===== config.mk =====
export PLATFORM = ihp-sg13g2
export DESIGN_NAME = sum_accumulator
export DESIGN_NICKNAME = d
export VERILOG_FILES = /design/src/rtl/sum_accumulator.sv
export SDC_FILE = /design/constraint.sdc
export NUM_CORES = 1
export LEC_CHECK = 0
export BUFFER_PORTS_ARGS = -buffer_cell sg13g2_buf_4
export CAP_MARGIN = 10
export CORE_MARGIN = 24
export CORE_UTILIZATION = 49
export DETAILED_ROUTE_END_ITERATION = 7
export GPL_TIMING_DRIVEN = 0
export PLACE_DENSITY = 0.87
export SLEW_MARGIN = 20
export SYNTH_ARGS = -nofsm -noshare
export SYNTH_HDL_FRONTEND = slang
export SYNTH_SLANG_ARGS = --single-unit

===== constraint.sdc =====
create_clock -name clk_i -period 1.4 [get_ports clk_i]
set_clock_uncertainty 0.2 [all_clocks]
set_input_delay 0.21 -clock clk_i [delete_from_list [all_inputs] [get_ports clk_i]]
set_output_delay 0.21 -clock clk_i [all_outputs]
set_load 0.02 [all_outputs]

===== src/rtl/sum_accumulator.sv =====
// sum_accumulator: registered, flow-controlled batch summer behind the 4-bit adder.
// Accepts count_p samples of the (width_p+1)-bit adder result over valid/ready and
// accumulates them. The batch total is then offered on a valid/ready output. When
// the total is taken, the accumulator clears and the next batch starts.
// Optional build macro: SUM_ACCUMULATOR_SATURATE_EN. When it is defined, the
// accumulator clamps to all ones on overflow instead of wrapping.
module sum_accumulator #(
    parameter int width_p     = 4,
    parameter int count_p     = 4,
    parameter int acc_width_p = 8
) (
    input  logic                   clk_i,
    input  logic                   reset_n_i,
    input  logic [width_p:0]       sum_i,
    input  logic                   valid_i,
    output logic                   ready_o,
    output logic [acc_width_p-1:0] total_o,
    output logic                   valid_o,
    input  logic                   ready_i,
    output logic                   overflow_o,
    output logic [7:0]             count_o
);

    typedef enum logic [0:0] {
        ACCUM = 1'b0,
        DONE  = 1'b1
    } state_t;

    // Count value of the last sample in a batch, and the value held while DONE.
    localparam logic [7:0] last_cnt = 8'(count_p - 1);
    localparam logic [7:0] full_cnt = 8'(count_p);

    state_t                 state_reg, state_next;
    logic [acc_width_p-1:0] acc_reg, acc_next;
    logic [7:0]             cnt_reg, cnt_next;
    logic                   ovf_reg, ovf_next;

    // The sample is zero-extended by one extra bit so that the accumulator's
    // carry-out shows up in the top bit of the sum.
    logic [acc_width_p:0]   sum_ext;
    logic [acc_width_p:0]   add_full;
    logic                   add_carry;
    logic                   in_fire;
    logic                   out_fire;

    assign sum_ext   = {{(acc_width_p - width_p){1'b0}}, sum_i};
    assign add_full  = {1'b0, acc_reg} + sum_ext;
    assign add_carry = add_full[acc_width_p];

    // The handshake outputs are gated by reset. This keeps both sides idle while
    // reset_n_i is low, even before the first reset edge arrives.
    assign ready_o    = reset_n_i && (state_reg == ACCUM);
    assign valid_o    = reset_n_i && (state_reg == DONE);
    assign total_o    = acc_reg;
    assign count_o    = cnt_reg;
    assign overflow_o = ovf_reg;

    assign in_fire  = valid_i && ready_o;
    assign out_fire = valid_o && ready_i;

    // State register with synchronous active-low reset.
    always_ff @(posedge clk_i) begin
        if (!reset_n_i) begin
            state_reg <= ACCUM;
            acc_reg   <= '0;
            cnt_reg   <= '0;
            ovf_reg   <= 1'b0;
        end else begin
            state_reg <= state_next;
            acc_reg   <= acc_next;
            cnt_reg   <= cnt_next;
            ovf_reg   <= ovf_next;
        end
    end

    // Next-state logic: accumulate in ACCUM, hold and then clear in DONE.
    always_comb begin
        state_next = state_reg;
        acc_next   = acc_reg;
        cnt_next   = cnt_reg;
        ovf_next   = ovf_reg;
        case (state_reg)
            ACCUM: begin
                if (in_fire) begin
`ifdef SUM_ACCUMULATOR_SATURATE_EN
                    // Clamp on carry. Once the accumulator is at all ones, every
                    // later nonzero sample carries again, so it stays clamped.
                    if (add_carry) begin
                        acc_next = '1;
                    end else begin
                        acc_next = add_full[acc_width_p-1:0];
                    end
`else
                    acc_next = add_full[acc_width_p-1:0];
`endif
                    ovf_next = ovf_reg | add_carry;
                    if (cnt_reg == last_cnt) begin
                        cnt_next   = full_cnt;
                        state_next = DONE;
                    end else begin
                        cnt_next = cnt_reg + 8'd1;
                    end
                end
            end
            DONE: begin
                // The input side stays closed until the total is taken. After
                // that, accepts resume on the following cycle.
                if (out_fire) begin
                    acc_next   = '0;
                    cnt_next   = '0;
                    ovf_next   = 1'b0;
                    state_next = ACCUM;
                end
            end
            default: begin
                state_next = ACCUM;
            end
        endcase
    end

endmodule


==> metrics.log, run 1 <==
INFO  metric run_status = finished, final reports clean
INFO  metric cts-htree-levels = 2
INFO  metric comb_power_share = 0.142
INFO  metric well_tap_count = 0
INFO  metric hold_viol_final = 0
INFO  metric critPathLaunchType = flip-flop
INFO  metric synthCells = 138
INFO  metric ys_ff_latch = 18
INFO  metric initial_utilization = 0.5261
INFO  metric area_delta_synth_final = 37.15%
INFO  metric power-per-cell-area = 383.6 nW/µm²
INFO  metric detail_route.wl_per_cell = 23.22 µm
INFO  metric row_count = 16
INFO  metric final_max_slew_viol_count = 0
INFO  metric final_antenna_net_count = 0
INFO  metric core_area = 3890 µm²
INFO  metric avgViaCountPerCell = 5.985
INFO  metric grt.total_usage = 0.05312
INFO  metric number_of_buffers_on_the_longest_clock_path = 2
INFO  metric crit_path_max_incr_delay = 0.22 ns
INFO  metric tns = 0 ns
INFO  metric worstSetupStartpoint = total_o[2]
INFO  metric synth_largest_area_cell = sg13g2_dfrbpq_1
INFO  metric finalCritPeriodShare = 0.9835
INFO  metric post_route_cells_drive_above_1_share = 0.2282
INFO  metric clock_sinks = 18
INFO  metric area.sequential = 890.9 µm²
INFO  metric worst_path_slowest_cell = sg13g2_dfrbpq_2
INFO  metric syn_area_per_cell = 14.83 µm²
INFO  metric totalWireLength = 4783 µm
INFO  metric route.vias.total = 1233
INFO  metric rsz_0062_raised_after_global_routing = true
INFO  metric synth_area = 2047 µm²
INFO  metric finalSetupViolations = 0
INFO  metric dp.final_hpwl = 3386 µm
INFO  metric regToRegStartpoint = total_o[2]
INFO  metric num_io_pins = 28
INFO  metric ys.flop_type = sg13g2_dfrbpq_1
INFO  metric internal_power = 0.8608 mW
INFO  metric crit_path_frequent_cell = sg13g2_a21oi_1
INFO  metric synth-warning-count = 1
INFO  metric number_of_antenna_violations_at_the_first_check_in_global_routing = 0
INFO  metric vdd_ir_drop_max = 4103 µV
INFO  metric antenna-diode-count = 0
INFO  metric chipWidth = 112.6 µm
INFO  metric synth.lib_cells_used.distinct = 30
INFO  metric clock.fmax = 726.3 MHz
INFO  metric place_congestion = 0.5032
INFO  metric synthTopCellsByArea = sg13g2_dfrbpq_1, sg13g2_nand3_1, sg13g2_nand2_1, sg13g2_nor2_1, sg13g2_xor2_1
INFO  metric layout.cells.most_common = sg13g2_buf_4
INFO  metric cp_max_fo = 6
INFO  metric fill_cells = 177
INFO  metric worstPathCellList = buf_16, buf_1, nand2_1, a221oi_1, xnor2_1, a21oi_1, nand2b_1, a21oi_1
INFO  metric clk-insertion-delay-late = 0.20 ns
INFO  metric overflow = 0
INFO  metric clkTransAtPathRegs = 0.06 ns
INFO  metric cp-end-kind = flip-flop
INFO  metric cts_made_buffers = 5
INFO  metric cts_tree = built
INFO  metric nNetsFinal = 215
INFO  metric timing_worst_setup_path_type = reg2reg
INFO  metric min-delay-start = sum_i[0]
INFO  metric final_cell_area = 2807 µm²
INFO  metric first_pass_iters = 4
INFO  metric finish.utilization = 0.7215
INFO  metric total_leakage_power = 87.24 nW
INFO  metric actual_transition_at_the_worst_max_transition_pin = 0.2795 ns
INFO  metric worstPathRequired = 1.28 ns
INFO  metric chipHeight = 112.6 µm
INFO  metric drt_drc_violations_left = 0
INFO  metric design_power_total = 1.077 mW
INFO  metric whs = 0.07567 ns
INFO  metric switching_fraction = 0.2005
INFO  metric relSlewSlack = 0.8885
INFO  metric hp-class = in2reg
INFO  metric min_period = 1.377 ns
INFO  metric grt_pass1_wl = 7293 µm
INFO  metric die_area = 12690 µm²
INFO  metric drv_fanout = 0
INFO  metric synth_seq_area_share = 0.4309
INFO  metric post_dp_cell_area = 2562 µm²
INFO  metric sequentialPowerShare = 0.679
INFO  metric cts_root_buf = sg13g2_buf_2
INFO  metric grt_max_degree = 9
INFO  metric critical_path_arrival = 1.25 ns
INFO  metric multi_input_comb_area = 1067 µm²
INFO  metric synth_top_cell_area_share = 0.4309
INFO  metric most-common-layout-cells = sg13g2_buf_4, sg13g2_nor2_1, sg13g2_nand3_1, sg13g2_tiehi
INFO  metric share_clk_of_total_power = 0.180
INFO  metric drtIter0Drc = 148
INFO  metric p_switching = 0.2159 mW
INFO  metric buffer_ports.inserted = 26
INFO  metric cap_viol_max_count = 0
INFO  metric first_global_vias = 1119
## stage by stage
stage                     worst slack, ns  instances
final                             0.02313        206
after detailed placement          -0.1819        183
after global routing             -0.07737        206
after global placement           -0.04135        181
after CTS                         0.01653        196
after floorplan                   0.07636        155
## power by group through the flow
stage | Clock [mW] | Sequential (mW) | Combinational [mW]
4_1_cts | 0.197 | 0.730 | 0.142
3_5_place_dp | 0 | 0.740 | 0.132
5_1_grt | 0.222 | 0.732 | 0.166
2_1_floorplan | 0 | 0.746 | 0.0682
6_report | 0.193 | 0.731 | 0.152
3_3_place_gp | 0 | 0.739 | 0.128
## synth_stat cells (2+ instances only)
| cell | count |
|---|---|
| sg13g2_o21ai_1 | 5 |
| sg13g2_nand2_1 | 20 |
| sg13g2_nand3_1 | 18 |
| sg13g2_nor2_1 | 18 |
| sg13g2_a21oi_1 | 5 |
| sg13g2_nand4_1 | 4 |
| sg13g2_a21o_1 | 2 |
| sg13g2_dfrbpq_1 | 18 |
| sg13g2_xor2_1 | 6 |
| sg13g2_nor3_2 | 2 |
| sg13g2_nand3b_1 | 2 |
| sg13g2_a22oi_1 | 4 |
| sg13g2_nor3_1 | 2 |
| sg13g2_xnor2_1 | 4 |
| sg13g2_nor4_1 | 3 |
| sg13g2_buf_8 | 2 |
| sg13g2_inv_1 | 8 |
| sg13g2_a221oi_1 | 3 |
## layout make-up
| type | count | area share |
|---|---|---|
| plain buffers | 3 | 0.01939 |
| multi-input cells | 107 | 0.3801 |
| clock buffers | 5 | 0.01616 |
| flip-flops and latches | 18 | 0.3174 |
| clock inverters | 2 | 0.003878 |
| tie cells | 18 | 0.04654 |
| inverters | 8 | 0.01551 |
| repair buffers | 45 | 0.2010 |
## layer usage
| layer | GRT usage | wire, µm | up-vias |
|---|---|---|---|
| Metal4 | 0.001518 | 247 | 0 |
| Metal2 | 0.1507 | 2578 | 572 |
| Metal1 | - | - | 611 |
| Metal5 | 0 | 0 | - |
| Metal3 | 0.07046 | 1957 | 50 |
## final timing paths
kind / end / cells after the start / slack (ns)
max: total_o[3] / 8 / 0.02
min: total_o[0] / 4 / 0.08
max reg2reg: total_o[3] / 8 / 0.02
min reg2reg: overflow_o / 2 / 0.10
## worst max-delay path, delay by kind of cell, from the launching register on
kind                   cells  cell delay [ns]
XOR/XNOR                   1             0.14
AO/OA/AOI/OAI              3             0.36
flip-flops                 1             0.22
buffers and inverters      2             0.15
AND/OR/NAND/NOR            2             0.18
## kinds of logic (layout without fill, tap and decap cells)
group | count (synthesis) | after routing | synth area share
simple gates | 78 | 78 | 0.3405
other cells | 1 | 18 | 0.003546
buf+inv | 12 | 63 | 0.05497
xor+xnor | 10 | 10 | 0.07093
flops | 18 | 18 | 0.4309
compound gates | 19 | 19 | 0.09922
## what timing repair did
item,CTS,global route
hold buffers,1,0
setup buffers,6,11
endpoints found under the hold margin,1,0
gates cloned,0,0
gates resized for setup,10,4
pin swaps,8,10
endpoints found under the setup margin,7,8
Note: power is estimated with default switching activity, not from simulation.
==> run 2, diff against run 1 <==
==> constraint.sdc (replaced) <==
create_clock -name clk_i -period 1.4 [get_ports clk_i]
set_clock_uncertainty 0.2 [all_clocks]
set_input_delay 0.14 -clock clk_i [delete_from_list [all_inputs] [get_ports clk_i]]
set_output_delay 0.14 -clock clk_i [all_outputs]
set_load 0.02 [all_outputs]
==> run 2 against run 1 <==
  * Clock power hardly changed
  * Largest power group unchanged
  * Die area unchanged
  * Sequential cell count unchanged
  * Worst hold slack worse by 0.036 ns
  * Sequential power about the same
  * Non-clock buffer count up 5
  * Largest cell class unchanged
  * Total power is 0.69% higher
  * Sequential share of layout area fell by 0.60 points
  * Final area grew 1.9%
  * Critical path type unchanged
==> metrics.log, run 2 (synthesis results as in run 1) <==
INFO  metric chipHeight = 112.6 µm
INFO  metric clk-insertion-delay-late = 0.20 ns
INFO  metric cp_max_fo = 6
INFO  metric cts_made_buffers = 5
INFO  metric avgViaCountPerCell = 5.943
INFO  metric sequentialPowerShare = 0.674
INFO  metric p_switching = 0.2187 mW
INFO  metric totalWireLength = 5038 µm
INFO  metric grt.total_usage = 0.05345
INFO  metric dp.final_hpwl = 3386 µm
INFO  metric detail_route.wl_per_cell = 23.88 µm
INFO  metric actual_transition_at_the_worst_max_transition_pin = 0.2740 ns
INFO  metric cap_viol_max_count = 0
INFO  metric drv_fanout = 0
INFO  metric core_area = 3890 µm²
INFO  metric clock_sinks = 18
INFO  metric clkTransAtPathRegs = 0.07 ns
INFO  metric row_count = 16
INFO  metric run_status = finished, final reports clean
INFO  metric final_antenna_net_count = 0
INFO  metric overflow = 0
INFO  metric chipWidth = 112.6 µm
INFO  metric design_power_total = 1.084 mW
INFO  metric well_tap_count = 0
INFO  metric number_of_antenna_violations_at_the_first_check_in_global_routing = 0
INFO  metric route.vias.total = 1254
INFO  metric first_pass_iters = 4
INFO  metric drt_drc_violations_left = 0
INFO  metric grt_pass1_wl = 7308 µm
INFO  metric fill_cells = 180
INFO  metric antenna-diode-count = 0
INFO  metric die_area = 12690 µm²
INFO  metric nNetsFinal = 220
INFO  metric multi_input_comb_area = 1067 µm²
INFO  metric cts_tree = built
INFO  metric whs = 0.03996 ns
INFO  metric cp-end-kind = flip-flop
INFO  metric post_route_cells_drive_above_1_share = 0.2227
INFO  metric timing_worst_setup_path_type = reg2reg
INFO  metric hp-class = in2reg
INFO  metric num_io_pins = 28
INFO  metric regToRegSetupSlack = 0.01 ns
INFO  metric cts_root_buf = sg13g2_buf_2
INFO  metric comb_power_share = 0.148
INFO  metric grt_max_degree = 9
INFO  metric first_global_vias = 1113
INFO  metric initial_utilization = 0.5261
INFO  metric cts-htree-levels = 2
INFO  metric most-common-layout-cells = sg13g2_buf_4, sg13g2_buf_1, sg13g2_nor2_1, sg13g2_nand3_1, sg13g2_tiehi
INFO  metric internal_power = 0.8656 mW
INFO  metric layout.cells.most_common = sg13g2_buf_4
INFO  metric finalSetupViolations = 0
INFO  metric critPathLaunchType = flip-flop
INFO  metric final_max_slew_viol_count = 0
INFO  metric worstPathRequired = 1.26 ns
INFO  metric place_congestion = 0.5032
INFO  metric number_of_buffers_on_the_longest_clock_path = 2
INFO  metric area_delta_synth_final = 39.81%
INFO  metric hold_viol_final = 0
INFO  metric critical_path_arrival = 1.25 ns
INFO  metric min_period = 1.387 ns
INFO  metric finalCritPeriodShare = 0.9909
INFO  metric relSlewSlack = 0.8907
INFO  metric power-per-cell-area = 379.0 nW/µm²
INFO  metric tns = 0 ns
INFO  metric switching_fraction = 0.2017
INFO  metric rsz_0062_raised_after_global_routing = true
INFO  metric vdd_ir_drop_max = 4140 µV
INFO  metric drtIter0Drc = 165
INFO  metric share_clk_of_total_power = 0.178
INFO  metric area.sequential = 890.9 µm²
INFO  metric total_leakage_power = 83.63 nW
INFO  metric buffer_ports.inserted = 26
INFO  metric clock.fmax = 720.8 MHz
==> run 2: path summary, 6_finish.rpt <==
path,start,to,depth (start not counted)
setup / recovery,total_o[2],total_o[3],8
hold / removal,reset_n_i,total_o[0],3
setup reg to reg,total_o[2],total_o[3],8
hold reg to reg,overflow_o,overflow_o,2
==> run 2: layer usage <==
layer / part of all wire / global-route usage / routed length (µm)
Metal2: 0.55 / 0.1526 / 2750
Metal3: 0.39 / 0.07133 / 1968
Metal4: 0.056 / 0 / 280
Metal5: 0.0077 / 0 / 39
==> run 2: what timing repair did <==
action | in CTS | in global routing
hold endpoints to repair | 3 | 0
pin swaps | 8 | 8
gates resized for setup | 10 | 4
setup buffers | 6 | 13
hold buffers | 3 | 0
gates cloned | 0 | 0
endpoints found under the setup margin | 7 | 9
==> run 2: area by class of cell <==
cell class                 instances  share of cell area
timing repair buffer              50              0.2162
clock inverter                     2            0.003805
clock buffer                       5             0.01585
tie                               18             0.04566
buffer                             3             0.01902
sequential                        18              0.3114
multi-input combinational        107              0.3729
inverter                           8             0.01522
==> run 2: critical path: stages (launching register included) <==
cell             delay [ns]
sg13g2_dfrbpq_2        0.22
sg13g2_buf_16          0.08
sg13g2_buf_1           0.08
sg13g2_a22oi_1         0.09
sg13g2_a221oi_1        0.17
sg13g2_xnor2_1         0.14
sg13g2_a21oi_1         0.08
sg13g2_nand2b_1        0.11
sg13g2_a21oi_1         0.09
==> run 2: through the flow <==
step           std cells  instance area [µm²]  worst slack (ns)    util
6_report             211                 2861           0.01268  0.7355
5_1_grt              211                 2861          -0.08195  0.7355
4_1_cts              198                 2752           0.01653  0.7076
3_5_place_dp         183                 2562           -0.1819  0.6586
3_3_place_gp         181                 2547           0.02865  0.6549
2_1_floorplan        155                 2170           0.07636       -
==> run 2: power by group through the flow <==
stage / sequential, mW / clock (mW) / combinational (mW)
4_1_cts: 0.730 / 0.197 / 0.145
2_1_floorplan: 0.746 / 0 / 0.0682
3_3_place_gp: 0.739 / 0 / 0.128
6_report: 0.731 / 0.193 / 0.161
5_1_grt: 0.731 / 0.222 / 0.175
3_5_place_dp: 0.740 / 0 / 0.132
==> run 3, diff against run 2 <==
Settings changed: PLACE_DENSITY 0.87 to not set, PLACE_DENSITY_LB_ADDON set to 0.05.
==> run 3 against run 2 <==
  * Clock-buffer cell count unchanged
  * Wire length fell by 18%
  * Sequential share of layout area grew 1.2 points
  * Sequential cell count unchanged
  * First-iteration DRC count is 63% lower
  * Clock power fell by 3%
  * Core utilization decreased by 2.8 points
  * Setup slack improved by 0.047 ns
  * Critical path type unchanged
==> metrics.log, run 3 (synthesis results as in run 1) <==
INFO  metric run_status = finished, final reports clean
INFO  metric post_dp_cell_area = 2562 µm²
INFO  metric row_count = 16
INFO  metric drv_fanout = 0
INFO  metric worstPathCellList = buf_8, nand2_2, a221oi_1, nor4_2, nor3_2, nand4_1, a21oi_1
INFO  metric antenna-diode-count = 0
INFO  metric nNetsFinal = 212
INFO  metric finalSetupViolations = 0
INFO  metric grt_pass1_wl = 6537 µm
INFO  metric rsz_0062_raised_after_global_routing = true
INFO  metric initial_utilization = 0.5261
INFO  metric grt_max_degree = 9
INFO  metric final_max_slew_viol_count = 0
INFO  metric timing_worst_setup_path_type = reg2reg
INFO  metric drt_drc_violations_left = 0
INFO  metric internal_power = 0.8565 mW
INFO  metric share_clk_of_total_power = 0.176
INFO  metric clock_sinks = 18
INFO  metric clock.fmax = 745.9 MHz
INFO  metric min_period = 1.341 ns
INFO  metric dp.final_hpwl = 3274 µm
INFO  metric hp-class = in2reg
INFO  metric first_pass_iters = 4
INFO  metric comb_power_share = 0.134
INFO  metric sequentialPowerShare = 0.689
INFO  metric totalWireLength = 4127 µm
INFO  metric most-common-layout-cells = sg13g2_buf_4, sg13g2_nor2_1, sg13g2_nand3_1, sg13g2_tiehi, sg13g2_nand2_1
INFO  metric worstPathRequired = 1.26 ns
INFO  metric cp-end-kind = flip-flop
INFO  metric grt.total_usage = 0.04769
INFO  metric fill_cells = 195
INFO  metric post_route_cells_drive_above_1_share = 0.2217
INFO  metric relSlewSlack = 0.8832
INFO  metric area_delta_synth_final = 34.40%
INFO  metric chipHeight = 112.6 µm
INFO  metric number_of_antenna_violations_at_the_first_check_in_global_routing = 0
INFO  metric core_area = 3890 µm²
INFO  metric hold_viol_final = 0
INFO  metric power-per-cell-area = 385.2 nW/µm²
INFO  metric drtIter0Drc = 61
INFO  metric cts-htree-levels = 2
INFO  metric finish.utilization = 0.7071
INFO  metric dp_worst_setup_slack = -0.1639 ns
INFO  metric critical_path_arrival = 1.20 ns
INFO  metric first_global_vias = 1071
INFO  metric final_antenna_net_count = 0
INFO  metric total_leakage_power = 87.28 nW
INFO  metric p_switching = 0.2031 mW
INFO  metric well_tap_count = 0
INFO  metric clkTransAtPathRegs = 0.06 ns
INFO  metric cts_root_buf = sg13g2_buf_2
INFO  metric worst_path_slowest_cell = sg13g2_dfrbpq_2
INFO  metric actual_transition_at_the_worst_max_transition_pin = 0.2928 ns
INFO  metric finalCritPeriodShare = 0.9576
INFO  metric route.vias.total = 1109
INFO  metric detail_route.wl_per_cell = 20.33 µm
INFO  metric vdd_ir_drop_max = 2500 µV
INFO  metric avgViaCountPerCell = 5.463
INFO  metric cp_max_fo = 7
INFO  metric crit_path_max_incr_delay = 0.21 ns
INFO  metric cap_viol_max_count = 0
INFO  metric overflow = 0
INFO  metric design_power_total = 1.060 mW
INFO  metric layout.cells.most_common = sg13g2_buf_4
INFO  metric critPathLaunchType = flip-flop
INFO  metric cts_made_buffers = 5
INFO  metric chipWidth = 112.6 µm
INFO  metric cts_tree = built
INFO  metric num_io_pins = 28
INFO  metric final_cell_area = 2751 µm²
INFO  metric number_of_buffers_on_the_longest_clock_path = 2
INFO  metric switching_fraction = 0.1917
INFO  metric buffer_ports.inserted = 26
INFO  metric clk-insertion-delay-late = 0.19 ns
INFO  metric die_area = 12690 µm²
INFO  metric place_congestion = 0.5085
INFO  metric postLayoutSetupSlackWorst = 0.05929 ns
-- run 3: cell count changes in the layout (fill, tap and decap cells not counted) --
cell / change
sg13g2_buf_1: -5
sg13g2_dlygate4sd3_1: -2
sg13g2_buf_16: -1
sg13g2_buf_2: -1
sg13g2_buf_4: +1
sg13g2_dfrbpq_1: +1
sg13g2_dfrbpq_2: -1
-- run 3: through the flow --
step | hold WS (ns) | setup TNS (ns) | cells
3_3_place_gp | 0.08437 | 0 | 181
5_1_grt | 0.009672 | -0.05391 | 203
3_5_place_dp | 0.1040 | -0.5123 | 183
2_1_floorplan | 0.02151 | 0 | 155
4_1_cts | 0.01739 | 0 | 192
6_report | 0.01328 | 0 | 203
-- run 3: layout make-up --
| class | count | area [µm²] | area share |
|---|---|---|---|
| Tie cell | 18 | 130.6 | 0.04749 |
| Multi-Input combinational cell | 107 | 1067 | 0.3879 |
| Clock inverter | 2 | 10.89 | 0.003958 |
| Timing Repair Buffer | 42 | 518.9 | 0.1887 |
| Sequential cell | 18 | 889.1 | 0.3232 |
| Buffer | 3 | 45.36 | 0.01649 |
| Clock buffer | 5 | 45.36 | 0.01649 |
| Inverter | 8 | 43.55 | 0.01583 |
-- run 3: critical path, delay by kind of cell (launching register included) --
family,cells,cell delay [ns]
buffers and inverters,1,0.08
AO/OA/AOI/OAI,2,0.28
flip-flops,1,0.21
AND/OR/NAND/NOR,4,0.43
-- run 3: final timing paths --
check,cells past startpoint,startpoint,end,slack [ns]
min,3,reset_n_i,count_o[0],0.01
max,7,total_o[2],overflow_o,0.06
min reg2reg,2,overflow_o,overflow_o,0.12
max reg2reg,7,total_o[2],overflow_o,0.06
-- run 3: timing repair --
action                                  CTS  global route
pin swaps                                 8             8
endpoints found under the setup margin    6            10
setup buffers                             2            11
hold buffers                              1             0
gates resized for setup                   5             6
endpoints found under the hold margin     1             0
-- run 3: per-layer routing --
metal,wire length (µm),share of wire,track usage
Metal5,0,0,0
Metal4,136,0.033,0.001139
Metal3,1810,0.44,0.07392
Metal2,2180,0.53,0.1214
-- run 3: power by group through the flow --
stage / sequential, mW / clock [mW] / combinational, mW
after global routing: 0.731 / 0.217 / 0.158
after CTS: 0.729 / 0.194 / 0.137
after floorplan: 0.746 / 0 / 0.0682
after global placement: 0.739 / 0 / 0.129
after detailed placement: 0.740 / 0 / 0.132
final: 0.731 / 0.187 / 0.142
